==> src/rtl/servo_sched4.sv <==
// Four-channel servo frame scheduler: one shared frame/slot counter, per-channel ramped widths.
// Optional feature macro SERVO_SCHED_FREEZE_EN: when defined, freeze suppresses width updates.
module servo_sched4 #(
    parameter int unsigned FRAME_CLKS = 20000,
    parameter int unsigned SLOT_CLKS  = 5000,
    parameter int unsigned STEP       = 10,
    parameter int unsigned MIN_W      = 0,
    parameter int unsigned MAX_W      = 2200,
    parameter int unsigned RESET_W    = 1100
) (
    input  logic        mclk,
    input  logic        rst,
    input  logic        wr_valid,
    output logic        wr_ready,
    input  logic [1:0]  wr_ch,
    input  logic [11:0] wr_target,
    input  logic        freeze,
    input  logic [1:0]  mon_ch,
    output logic [11:0] mon_width,
    output logic [3:0]  pwm,
    output logic [3:0]  busy,
    output logic        frame_tick
);

    localparam int unsigned SCW = ($clog2(SLOT_CLKS) > 12) ? $clog2(SLOT_CLKS) : 12;
    localparam logic [SCW-1:0]     SLOT_LAST = SCW'(SLOT_CLKS - 1);
    localparam logic signed [12:0] STEP_S    = 13'(STEP);
    localparam logic [11:0]        MIN_V     = 12'(MIN_W);
    localparam logic [11:0]        MAX_V     = 12'(MAX_W);
    localparam logic [11:0]        RESET_V   = 12'(RESET_W);

    if (4 * SLOT_CLKS != FRAME_CLKS) begin : g_bad_slot
        $error("servo_sched4: FRAME_CLKS must equal 4*SLOT_CLKS");
    end
    if (MAX_W >= SLOT_CLKS) begin : g_bad_max
        $error("servo_sched4: MAX_W must be below SLOT_CLKS");
    end

    // Frame position is held as (slot, slot_cnt) so no divider is needed.
    logic [1:0]         slot;
    logic [SCW-1:0]     slot_cnt;
    logic [11:0]        width  [4];
    logic [11:0]        target [4];
    logic [11:0]        next_w [4];
    logic signed [12:0] diff   [4];
    logic [11:0]        wr_clamped;
    logic               upd;
    logic               hold;

    assign upd      = (slot == 2'd3) && (slot_cnt == SLOT_LAST);
    assign wr_ready = !rst && !upd;

`ifdef SERVO_SCHED_FREEZE_EN
    assign hold = freeze;
`else
    logic unused_freeze;
    assign unused_freeze = freeze;
    assign hold = 1'b0;
`endif

    always_comb begin
        if (wr_target <= MIN_V)
            wr_clamped = MIN_V;
        else if (wr_target >= MAX_V)
            wr_clamped = MAX_V;
        else
            wr_clamped = wr_target;
    end

    always_comb begin
        for (int unsigned k = 0; k < 4; k++) begin
            diff[k]   = $signed({1'b0, target[k]}) - $signed({1'b0, width[k]});
            next_w[k] = width[k];
            if (diff[k] <= STEP_S && diff[k] >= -STEP_S)
                next_w[k] = target[k];
            else if (diff[k] > STEP_S)
                next_w[k] = width[k] + 12'(STEP);
            else
                next_w[k] = width[k] - 12'(STEP);
        end
    end

    always_comb begin
        busy = '0;
        for (int unsigned k = 0; k < 4; k++)
            busy[k] = (width[k] != target[k]);
    end

    always_ff @(posedge mclk) begin
        if (rst) begin
            slot       <= '0;
            slot_cnt   <= '0;
            pwm        <= '0;
            frame_tick <= 1'b0;
            mon_width  <= '0;
            for (int unsigned k = 0; k < 4; k++) begin
                width[k]  <= RESET_V;
                target[k] <= RESET_V;
            end
        end else begin
            if (slot_cnt == SLOT_LAST) begin
                slot_cnt <= '0;
                slot     <= slot + 2'd1;
            end else begin
                slot_cnt <= slot_cnt + SCW'(1);
            end

            // Tick lands on frame_cnt == 0 only after a wrap, never on the post-reset frame.
            frame_tick <= upd;

            for (int unsigned k = 0; k < 4; k++)
                pwm[k] <= (slot == 2'(k)) && (slot_cnt < SCW'(width[k]));

            mon_width <= width[mon_ch];

            if (upd && !hold) begin
                for (int unsigned k = 0; k < 4; k++)
                    width[k] <= next_w[k];
            end

            if (wr_valid && wr_ready)
                target[wr_ch] <= wr_clamped;
        end
    end

endmodule

==> config.mk <==
export PLATFORM = ihp-sg13g2
export DESIGN_NAME = servo_sched4
export DESIGN_NICKNAME = d
export VERILOG_FILES = /design/src/rtl/servo_sched4.sv
export SDC_FILE = /design/constraint.sdc
export NUM_CORES = 1
export LEC_CHECK = 0
export ABC_AREA = 1
export BUFFER_PORTS_ARGS = -buffer_cell sg13g2_buf_2
export CORE_MARGIN = 24
export CORE_UTILIZATION = 45
export CTS_CLUSTER_DIAMETER = 100
export CTS_CLUSTER_SIZE = 8
export DETAILED_ROUTE_END_ITERATION = 16
export PLACE_DENSITY_LB_ADDON = 0.3
export SYNTH_ARGS = -nofsm -noshare
export SYNTH_HDL_FRONTEND = slang
export SYNTH_SLANG_ARGS = --single-unit
==> constraint.sdc <==
create_clock -name mclk -period 2.7 [get_ports mclk]
set_clock_uncertainty 0.05 [all_clocks]
set_input_delay 0.27 -clock mclk [delete_from_list [all_inputs] [get_ports mclk]]
set_output_delay 0.27 -clock mclk [all_outputs]
set_load 0.02 [all_outputs]
* Yosys cells after proc, flatten, opt, wreduce, memory -nomap -nowiden
Memories as Yosys holds them, arrays and structs flattened. A register that Yosys moved wholly into a read port is not among the register bits.
Index checks and enable logic that the tools add are counted.
** Storage, ports and cells
- Register bits :: 20
- Memory bits (writable) :: 96
- Input port bits :: 20
- Output and inout port bits :: 22
- Word-level logic and storage cells :: 91
- Memories kept :: 2
** Cells by class
- $add $sub $neg :: 14
- $lt $le $gt $ge :: 18
- Eq/ne operators :: 8
- Muxes and demuxes :: 25
- Bitwise gates (word level) :: 4
- Reductions and logical operators :: 16
** Memory list
- target :: depth 4, width 12, rd ports 4, clocked after Yosys merged registers in 0, wr ports 4, RTL line 43 : logic [11:0] target [4];
- width :: depth 4, width 12, rd ports 5, clocked after Yosys merged registers in 1, wr ports 4, RTL line 42 : logic [11:0] width [4];
** Operators with widths (number)
- 12-bit two-way mux :: 15
- 13-bit by 5-bit >= comparator with 1-bit output, second input constant :: 4
- 13-bit by 5-bit > comparator with 1-bit output, second input constant :: 4
- 13-bit by 5-bit <= comparator with 1-bit output, second input constant :: 4
- 13-bit by 12-bit < comparator with 1-bit output :: 4
- 12-bit by 12-bit subtractor with 13-bit output :: 4
- 12-bit by 4-bit adder with 12-bit output, second input constant :: 4
- 12-bit != test :: 4
- 12-bit by 4-bit subtractor with 12-bit output, second input constant :: 4
- 13-bit by 1-bit adder with 13-bit output, second input constant :: 1
- 13-bit equality test, second input constant :: 1
- 12-bit >= comparator, second input constant :: 1
- 12-bit by 1-bit <= comparator with 1-bit output, second input constant :: 1
- 12-bit OR reduction :: 1
- 1-bit logical AND :: 11
- 1-bit two-way mux :: 9
- 2-bit equality test, second input constant :: 2
- 1-bit bitwise OR :: 4
- 2-bit by 1-bit adder with 2-bit output, second input constant :: 1
- 2-bit by 1-bit equality test with 1-bit output, second input constant :: 1
- 1-bit logical NOT :: 2
- 2-bit logical NOT :: 1
- 2-bit two-way mux :: 1
- 2-bit OR reduction :: 1

* Longest topological paths before layout
Gate-level depths: netlist (run 1).
- Word-level depth :: 10
- Mapped depth :: 32
- Depth with buffers taken out :: 31

* Worst setup path after synthesis (run 1)
OpenSTA, ideal clock, no wires.
- Path type :: register to register
- Start :: memory width[0][1]
- End :: memory width[0][10]
- Library setup time :: 0.123 ns
- Arrival :: 2.225 ns
- Data required time :: 2.527 ns
- Setup slack :: 0.302 ns
- Cell stages (with the launch flop) :: 28
- Buffers on the path :: 1
- Clock period less this slack :: 2.398 ns
- Cell sequence :: dfrbpq_1 buf_8 xnor2_1 a21oi_2 nand2_2 nand3_1 nand2_2 nand2_2 nand2_2 nand3_1 nand2_2 nand3_1 nand2_1 nand3_1 a22oi_1 nand2_2 nand2_2 nand3_1 nand2_2 nand3_1 nand3_1 nand3b_1 nand2b_2 nand3_1 nand2_1 xor2_1 nand2_1 a21oi_1
** RTL lines (RTL line)
- from (decl) :: 42

==> results of run 1 <==
-- cells by family (layout without fill, tap and decap cells) --
| family | after synthesis | count (layout) | synth area share [%] |
|---|---|---|---|
| other | 1 | 128 | 0.0400 |
| DFF | 128 | 128 | 34.5 |
| buffers and inverters | 287 | 476 | 9.76 |
| AOI/OAI and AO/OA | 358 | 358 | 19.0 |
| xor gates and xnor gates | 91 | 91 | 7.27 |
| and+or+nand+nor | 669 | 669 | 29.3 |
| muxes | 1 | 1 | 0.0999 |
-- flip-flops by register name, summed over array words and instances (netlist names) --
signal,cells
target,48
frame_tick,1
width,48
mon_width,12
slot,2
slot_cnt,13
pwm,4
-- critical path, delay by kind of cell, from the launching register on --
family	cells	cell delay (ps)
buffers and inverters	2	170
xor gates and xnor gates	1	110
and+or+nand+nor	21	1690
AOI/OAI and AO/OA	4	420
DFF	1	200
-- synth_stat cells (3+ instances only) --
cell type  instances
nor2_1           194
nor4_1             5
a21oi_2            3
a21o_1             6
nand3_1           77
xnor2_1           77
nor3_1            31
a21oi_1          124
buf_2              6
nand2b_1          24
xor2_1            14
a22oi_1           81
and2_1             5
o21ai_1          140
nor2b_1           18
nand4_1           16
buf_1             69
a221oi_1           4
inv_1            205
nand3b_1           4
nand2_1          273
dfrbpq_1         128
nand2_2           17
-- worst max-delay path by stage --
stage | depth (start not counted) | from | end | slack [ps]
floorplan | 27 | width[0][1]$_SDFFCE_PN0P_ | width[0][10]$_SDFFCE_PN1P_ | 300
finish | 28 | target[1][1]$_SDFFCE_PN0P_ | width[1][10]$_SDFFCE_PN1P_ | -70
global placement | 21 | width[3][3]$_SDFFCE_PN1P_ | width[3][6]$_SDFFCE_PN1P_ | 10
global route | 29 | target[1][1]$_SDFFCE_PN0P_ | width[1][11]$_SDFFCE_PN0P_ | -330
detailed placement | 30 | target[1][1]$_SDFFCE_PN0P_ | width[1][10]$_SDFFCE_PN1P_ | -70
CTS | 28 | target[1][1]$_SDFFCE_PN0P_ | width[1][10]$_SDFFCE_PN1P_ | -2
-- per-layer routing --
metal	global-route usage [%]	part of all wire (%)	wire, um
Metal4	0.406	6.7	3090
Metal5	0.0279	0.20	91
Metal3	14.5	42	19200
Metal2	24.0	51	23700
-- metrics by stage --
step	hold slack, ps	utilization, %
detailed placement	240	49.6
CTS	105	53.9
finish	106	55.8
global route	97.6	55.8
global placement	232	49.6
floorplan	218	-
-- power groups by stage --
stage	clock network (uW)	registers, uW	logic [uW]
2_1_floorplan	0	2590	802
3_3_place_gp	0	2600	1020
3_5_place_dp	0	2600	1040
4_1_cts	2520	2580	1070
5_1_grt	2610	2580	1340
6_report	2500	2580	1230
-- final cells by class --
| class | instances | area share (%) |
|---|---|---|
| Clock buffer | 49 | 6.84 |
| Timing Repair Buffer | 219 | 8.04 |
| Sequential cell | 128 | 28.6 |
| Tie cell | 128 | 4.22 |
| Multi-Input combinational cell | 1119 | 47.0 |
| Inverter | 208 | 5.29 |
-- timing repair --
item | in CTS | in global routing
setup endpoints to repair | 12 | 49
pin swaps | 5 | 37
gates resized for setup | 12 | 88
setup buffers | 15 | 62
-- cell usage in the layout, fill, tap and decap left out, drive strengths merged --
cell type | synthesis | routed
a21o | 6 | 6
a21oi | 127 | 127
a221oi | 4 | 4
a22oi | 81 | 81
and2 | 5 | 5
and3 | 1 | 1
and4 | 1 | 1
buf | 79 | 268
dfrbpq | 128 | 128
inv | 208 | 208
mux2 | 1 | 1
nand2 | 290 | 290
nand2b | 25 | 25
nand3 | 77 | 77
nand3b | 4 | 4
nand4 | 16 | 16
nor2 | 195 | 195
nor2b | 18 | 18
nor3 | 31 | 31
nor4 | 5 | 5
o21ai | 140 | 140
or2 | 1 | 1
tiehi | 1 | 128
xnor2 | 77 | 77
xor2 | 14 | 14
==> results.json, run 1 <==
{
  "numCtsBuffers": 49,
  "reg2reg_from": "target[1][1]$_SDFFCE_PN0P_",
  "row_count": 52,
  "seqCellArea_sq_um": 6300,
  "detail-route-antenna-nets": 0,
  "r2r_end": "width[1][10]$_SDFFCE_PN1P_",
  "crit_fanout": 3,
  "ys.flop_type": "dfrbpq_1",
  "syn_inst": 1535,
  "synth_seq_cells": 128,
  "rrSetupSlack_ps": -70,
  "critical_path.startpoint_type": "register",
  "synthToLayoutAreaGrowth_pct": 21.1,
  "nets": 1873,
  "holdBufCountCts": 0,
  "cts.path.max_buffers": 3,
  "setup_violations": 1,
  "final.fill_count": 2315,
  "switching_share_pct": 24.0,
  "grt_first_pass_wirelength_um": 67600,
  "r2r_cells": 28,
  "p_per_area_nw_per_um2": 287,
  "grt_util_all_layers_pct": 9.46,
  "pre_cts_ws_ps": -70.2,
  "yosysSeqAreaShare_pct": 34.5,
  "grt_max_degree": 17,
  "leakage_uw": 1.19,
  "min_from": "rst",
  "multi_input_area_sq_um": 10300,
  "dp.cells": 1726,
  "fmax_mhz": 362,
  "routed_wl_um": 46100,
  "yosysUniqueCellTypes": 34,
  "final_cells": 1851,
  "worst_slack_ps": -65.6,
  "finalMaxSlewViolations": 0,
  "drive_above_1_share_pct": 11.3,
  "path_clk_slew_ps": 20,
  "clock_latency_ps": 370,
  "min_path_type": "input pin to register",
  "drc_errors": 0,
  "place_area_sq_um": 19600,
  "cts_root_buf": "buf_8",
  "core_sq_um": 39400,
  "start_util_pct": 46.1,
  "overflow": 0,
  "nWellTaps": 0,
  "worstHoldEndpoint": "mon_width[3]$_SDFF_PP0_",
  "power_uw": 6320,
  "crit_path_end_kind": "register",
  "grt_pass1_vias": 10300,
  "worst_slew_pin_slew_ps": 597,
  "synth_top_area_share_pct": 34.5,
  "yosys-top-cells-area": "dfrbpq_1 35%, nand2_1 11%, nor2_1 7.8%",
  "critPathRequiredTime_ps": 2900,
  "viasPerCell": 5.95,
  "ir_drop_uv": 8670,
  "cp.arrival_ps": 2960,
  "path_class": "register to register",
  "dieHeight_um": 249,
  "dp_hpwl_um": 35100,
  "numPortBuffers": 40,
  "syn_avg_cell_area_sq_um": 11.8,
  "tns_ps": -65.6,
  "diodes": 0,
  "wl_per_cell_um": 24.9,
  "post-route-min-period_ps": 2770,
  "via_count": 11000,
  "finalWeightedCongestion": 0.470,
  "io_pins": 42,
  "htreeDepth": 5,
  "antenna_found_initial": 0,
  "finalCritPeriodShare_pct": 102,
  "power_frac_comb_pct": 19.5,
  "drtIter0Drc": 738,
  "slowest_stage": "dfrbpq_2",
  "drv_fanout": 1,
  "hold_depth": 2,
  "ys_warn_count": 1,
  "die_x_um": 249,
  "clock_power_share_pct": 39.6,
  "cpPeakStageDelay_ps": 200,
  "fp.dieArea_sq_um": 62000,
  "status": "complete, but fails checks",
  "rsz0062_at_grt": "yes",
  "yosys.area.top_type": "dfrbpq_1",
  "slew-limit-headroom_pct": 76.2,
  "cts_tree": "built",
  "fin_area_sq_um": 22000,
  "maxCapViolCount": 0,
  "dr.pass1.iters": 6,
  "seq_power_share_pct": 40.9,
  "violations": "max-fanout violations, negative setup slack",
  "hold_viol": 0,
  "power_switching_uw": 1520,
  "clkSinkCount": 128,
  "intPower_uw": 4800,
  "syn-cell-area_sq_um": 18200
}
No activity file was read; power rests on OpenSTA's default activity.
==> run 2: changes to the inputs <==
Settings changed: CORE_ASPECT_RATIO from default to 0.8.
==> run 2 against run 1 <==
Net effect: the flow still finishes with violations (max-fanout violations, negative setup slack); wire length increased by 2.8%; fmax increased by 0.96%; cell count increased by 1.1%; largest power group unchanged.
==> results.json, run 2 (synthesis results as in run 1) <==
{
  "overflow": 0,
  "post-route-min-period_ps": 2740,
  "utilization_pct": 56.7,
  "viasPerCell": 5.98,
  "final.fill_count": 2299,
  "row_count": 46,
  "status": "complete, but fails checks",
  "via_count": 11200,
  "nets": 1894,
  "crit_path_end_kind": "register",
  "final_common_cell": "nand2_1",
  "multi_input_area_sq_um": 10300,
  "crit_family": "simple AND/OR/NAND/NOR gates",
  "drtIter0Drc": 898,
  "cts_tree": "built",
  "cpPeakStageDelay_ps": 230,
  "cp.arrival_ps": 2940,
  "path_clk_slew_ps": 30,
  "top_layer": "Metal5",
  "fin_area_sq_um": 22100,
  "grt_max_degree": 17,
  "critPathRequiredTime_ps": 2900,
  "finalCritPeriodShare_pct": 101,
  "numCtsBuffers": 49,
  "worst_slew_pin_slew_ps": 351,
  "slew-limit-headroom_pct": 86.0,
  "wl_per_cell_um": 25.3,
  "drive_above_1_share_pct": 10.7,
  "numPortBuffers": 40,
  "fmax_mhz": 365,
  "wirelength_metal2_um": 22300,
  "leakage_uw": 1.15,
  "violations": "max-fanout violations, negative setup slack",
  "detail-route-antenna-nets": 0,
  "p_per_area_nw_per_um2": 285,
  "antenna_found_initial": 0,
  "drc_errors": 0,
  "worst_slack_ps": -39.4,
  "crit_top_cell": "nand2_1",
  "rsz0062_at_grt": "yes",
  "clock_latency_ps": 370,
  "grt_pass1_vias": 10400,
  "slowest_stage": "dfrbpq_1",
  "drv_fanout": 1,
  "mostFrequentLayoutCells": "239 x nand2_1, 200 x inv_1, 188 x nor2_1",
  "diodes": 0,
  "ir_drop_uv": 7290,
  "clkSinkCount": 128,
  "dieHeight_um": 228,
  "nWellTaps": 0,
  "top_regs": "target (48), width (48), slot_cnt (13)",
  "fp.dieArea_sq_um": 62100,
  "start_util_pct": 46.6,
  "grt_first_pass_wirelength_um": 69400,
  "setup_violations": 3,
  "die_x_um": 273,
  "cts.path.max_buffers": 3,
  "routed_wl_um": 47400,
  "path_class": "register to register",
  "finalMaxSlewViolations": 0,
  "htreeDepth": 5,
  "grt_util_all_layers_pct": 9.68,
  "cts_root_buf": "buf_8",
  "dr.pass1.iters": 5,
  "place_area_sq_um": 19800,
  "io_pins": 42,
  "finalWeightedCongestion": 0.497,
  "crit_fanout": 4,
  "dr_wl_metal3_um": 21500,
  "core_sq_um": 39000,
  "hold_viol": 0,
  "maxCapViolCount": 0,
  "wl_metal4_um": 3580,
  "crit_buf_inv": 2,
  "min_path_type": "input pin to register",
  "critical_path.startpoint_type": "register",
  "dp_hpwl_um": 36600,
  "seqCellArea_sq_um": 6300,
  "synthToLayoutAreaGrowth_pct": 21.7
}
## run 2: final timing paths
check / to / cells past startpoint / slack (ps) / from
setup / recovery: width[1][10]$_SDFFCE_PN1P_ / 28 / -40 / target[1][2]$_SDFFCE_PN1P_
hold / removal: target[1][1]$_SDFFCE_PN0P_ / 3 / 80 / wr_target[1]
setup reg to reg: width[1][10]$_SDFFCE_PN1P_ / 28 / -40 / target[1][2]$_SDFFCE_PN1P_
hold reg to reg: slot_cnt[12]$_SDFF_PP0_ / 2 / 260 / slot_cnt[12]$_SDFF_PP0_
## run 2: power by group
group	total (uW)	switching, uW	internal (uW)
Combinational	1220	750	465
Sequential	2580	24.2	2560
Clock	2500	748	1750
## run 2: area by class of cell
class,instances,share of cell area (%)
Clock buffer,49,6.81
Inverter,208,5.22
Multi-Input combinational cell,1119,46.7
Sequential cell,128,28.5
Tie cell,128,4.20
Timing Repair Buffer,240,8.55
## run 2: repair_timing
item,CTS,global route
hold buffers,0,0
resized for setup,2,79
cloned,0,0
endpoints found under the setup margin,5,41
pin swaps,2,36
setup buffers,4,71
## run 2: worst register-to-register path, delay by kind of cell, from the launching register on
kind | cells | stage delay, ps
DFF | 1 | 230
and+or+nand+nor | 23 | 1870
xor gates and xnor gates | 1 | 100
AOI/OAI and AO/OA | 2 | 200
buffers and inverters | 2 | 190
## run 2: layer usage
metal	vias up	GRT usage (%)
Metal2	4987	22.6
Metal4	6	0.445
Metal5	-	0
Metal1	5653	-
Metal3	551	16.3
## run 2: metrics by stage
step	instances	hold slack (ps)	worst slack [ps]	TNS (ps)	power [uW]
6_report	1872	83.3	-39.4	-75.0	6300
3_3_place_gp	1746	233	76.2	0	3620
2_1_floorplan	1662	218	302	0	3390
4_1_cts	1801	61.2	4.85	0	6160
3_5_place_dp	1748	254	-22.3	-43.2	3660
5_1_grt	1872	73.9	-251	-2680	6500
==> run 3: changes to the inputs <==
Settings changed: ABC_AREA 1 to default.
==> run 3 against run 2 <==
Net effect: the run ends with max-fanout violations unresolved; clock power is essentially flat; global-route usage is essentially flat; utilization shrank 7.3 points.
==> results.json, run 3 <==
{
  "cts_root_buf": "buf_8",
  "switching_share_pct": 25.6,
  "yosysSeqAreaShare_pct": 26.6,
  "die_x_um": 304,
  "finalCritPeriodShare_pct": 94.5,
  "post-route-min-period_ps": 2550,
  "numPortBuffers": 40,
  "worst_slew_pin_slew_ps": 426,
  "final_common_cell": "buf_1",
  "detail-route-antenna-nets": 0,
  "grt_max_degree": 17,
  "dieHeight_um": 253,
  "place_area_sq_um": 23600,
  "synth_top_area_share_pct": 26.6,
  "wl_per_cell_um": 29.1,
  "yosysUniqueCellTypes": 44,
  "yosys.area.top_type": "dfrbpq_1",
  "dp_hpwl_um": 46400,
  "crit_fanout": 8,
  "synth_seq_cells": 128,
  "intPower_uw": 4950,
  "htreeDepth": 5,
  "crit_path_end_kind": "register",
  "critPathRequiredTime_ps": 2890,
  "fp.dieArea_sq_um": 76800,
  "grt_util_all_layers_pct": 9.68,
  "fmax_mhz": 392,
  "overflow": 0,
  "via_count": 13500,
  "power_uw": 6650,
  "row_count": 53,
  "grt_first_pass_wirelength_um": 88800,
  "drtIter0Drc": 1064,
  "slew-limit-headroom_pct": 83.0,
  "ys_warn_count": 1,
  "finalMaxSlewViolations": 0,
  "critical_path.startpoint_type": "register",
  "yosys-top-cells-area": "dfrbpq_1 27%, o21ai_1 6.8%, nor2_1 4.7%",
  "clock_latency_ps": 370,
  "mostFrequentLayoutCells": "183 x buf_1, 176 x o21ai_1, 152 x nor2_1",
  "power_frac_comb_pct": 22.1,
  "ir_drop_uv": 9550,
  "synthToLayoutAreaGrowth_pct": 7.31,
  "yosysMostFrequentCell": "o21ai_1",
  "grt_pass1_vias": 13200,
  "cts_tree": "built",
  "dr_wl_metal3_um": 28100,
  "diodes": 0,
  "numCtsBuffers": 49,
  "syn_avg_cell_area_sq_um": 12.9,
  "dr.pass1.iters": 5,
  "nWellTaps": 0,
  "final.fill_count": 3142,
  "top_regs": "target (48), width (48), slot_cnt (13)",
  "synth_commonest_cells": "176 x o21ai_1, 152 x nor2_1, 136 x nand2_1, 130 x buf_1, 128 x dfrbpq_1",
  "path_clk_slew_ps": 30,
  "p_per_area_nw_per_um2": 263,
  "fin_area_sq_um": 25300,
  "clock_power_share_pct": 37.7,
  "viasPerCell": 6.71,
  "wl_metal4_um": 3240,
  "status": "complete, but fails checks",
  "hold_viol": 0,
  "maxCapViolCount": 0,
  "leakage_uw": 1.73,
  "finalWeightedCongestion": 0.521,
  "setup_violations": 0,
  "ys.flop_type": "dfrbpq_1",
  "cts.path.max_buffers": 3,
  "violations": "max-fanout violations",
  "drive_above_1_share_pct": 7.82,
  "clkSinkCount": 128,
  "syn-cell-area_sq_um": 23600,
  "io_pins": 42,
  "nets": 2030,
  "cp.arrival_ps": 2740,
  "wirelength_metal2_um": 26900,
  "drv_fanout": 1,
  "core_sq_um": 51300,
  "path_class": "register to register",
  "routed_wl_um": 58300,
  "antenna_found_initial": 0,
  "syn_inst": 1835,
  "min_path_type": "input pin to register",
  "start_util_pct": 46.0,
  "seq_power_share_pct": 40.2,
  "power_switching_uw": 1700,
  "drc_errors": 0
}
run 3: what timing repair did:
| action | CTS | global route |
|---|---|---|
| setup buffers | 2 | 20 |
| hold buffers | 0 | 0 |
| endpoints found under the setup margin | 4 | 33 |
| pin swaps | 1 | 14 |
| resized for setup | 0 | 9 |
run 3: area by class of cell:
type	instances	area [sq um]	area share [%]
clock buffer	49	1500	5.94
tie	128	929	3.67
inverter	87	504	1.99
timing repair buffer	244	1900	7.51
multi-input combinational	1372	14200	56.1
sequential	128	6270	24.8
run 3: cell families after synthesis:
family | Yosys count | synth area share [%]
DFF | 128 | 26.6
xor gates and xnor gates | 57 | 3.51
and+or+nand+nor | 809 | 31.1
muxes | 68 | 6.25
other | 1 | 0.0308
AOI/OAI and AO/OA | 438 | 19.3
buffers and inverters | 334 | 13.3
run 3: layer usage:
| metal | up-vias | part of all wire (%) | track usage [%] |
|---|---|---|---|
| Metal1 | 6706 | - | - |
| Metal2 | 6216 | 46 | 21.8 |
| Metal3 | 531 | 48 | 17.0 |
| Metal4 | 21 | 5.5 | 0.352 |
| Metal5 | - | 0.18 | 0 |
run 3: final timing paths:
check	startpoint	end	slack (ps)	cells after the start
max	target[1][2]$_SDFFCE_PN1P_	width[1][7]$_SDFFCE_PN0P_	150	14
min	wr_target[0]	target[1][0]$_SDFFCE_PN0P_	130	3
max reg2reg	target[1][2]$_SDFFCE_PN1P_	width[1][7]$_SDFFCE_PN0P_	150	14
min reg2reg	target[1][0]$_SDFFCE_PN0P_	target[1][0]$_SDFFCE_PN0P_	290	2
run 3: worst max-delay path, cell delays in order, from the launching register on:
cell and delay, ps:
dfrbpq_1 230, nand2b_2 150, and3_1 130, nor4_2 280, o21ai_1 160, a221oi_1 180
buf_2 160, or3_1 130, nand4_1 120, a22oi_1 100, buf_2 120, and4_2 250
mux2_1 130, mux2_1 170, a21oi_2 60
run 3: power by group through the flow:
stage               logic [uW]  clock network [uW]  registers (uW)
floorplan                 1220                   0            2640
global placement          1360                   0            2690
detailed placement        1390                   0            2690
CTS                       1410                2510            2670
global route              1590                2620            2680
finish                    1470                2510            2670
run 3: metrics by stage:
step / hold WS [ps] / utilization, % / setup TNS [ps] / worst slack, ps / instances
after floorplan: 234 / - / 0 / 372 / 1962
after detailed placement: 283 / 46.1 / -13.4 / -12.9 / 1937
final: 134 / 49.4 / 0 / 148 / 2008
after global placement: 280 / 46.1 / 0 / 81.2 / 1937
after global routing: 121 / 49.4 / -6.50 / -5.41 / 2008
after CTS: 113 / 49.0 / 0 / 66.1 / 1988
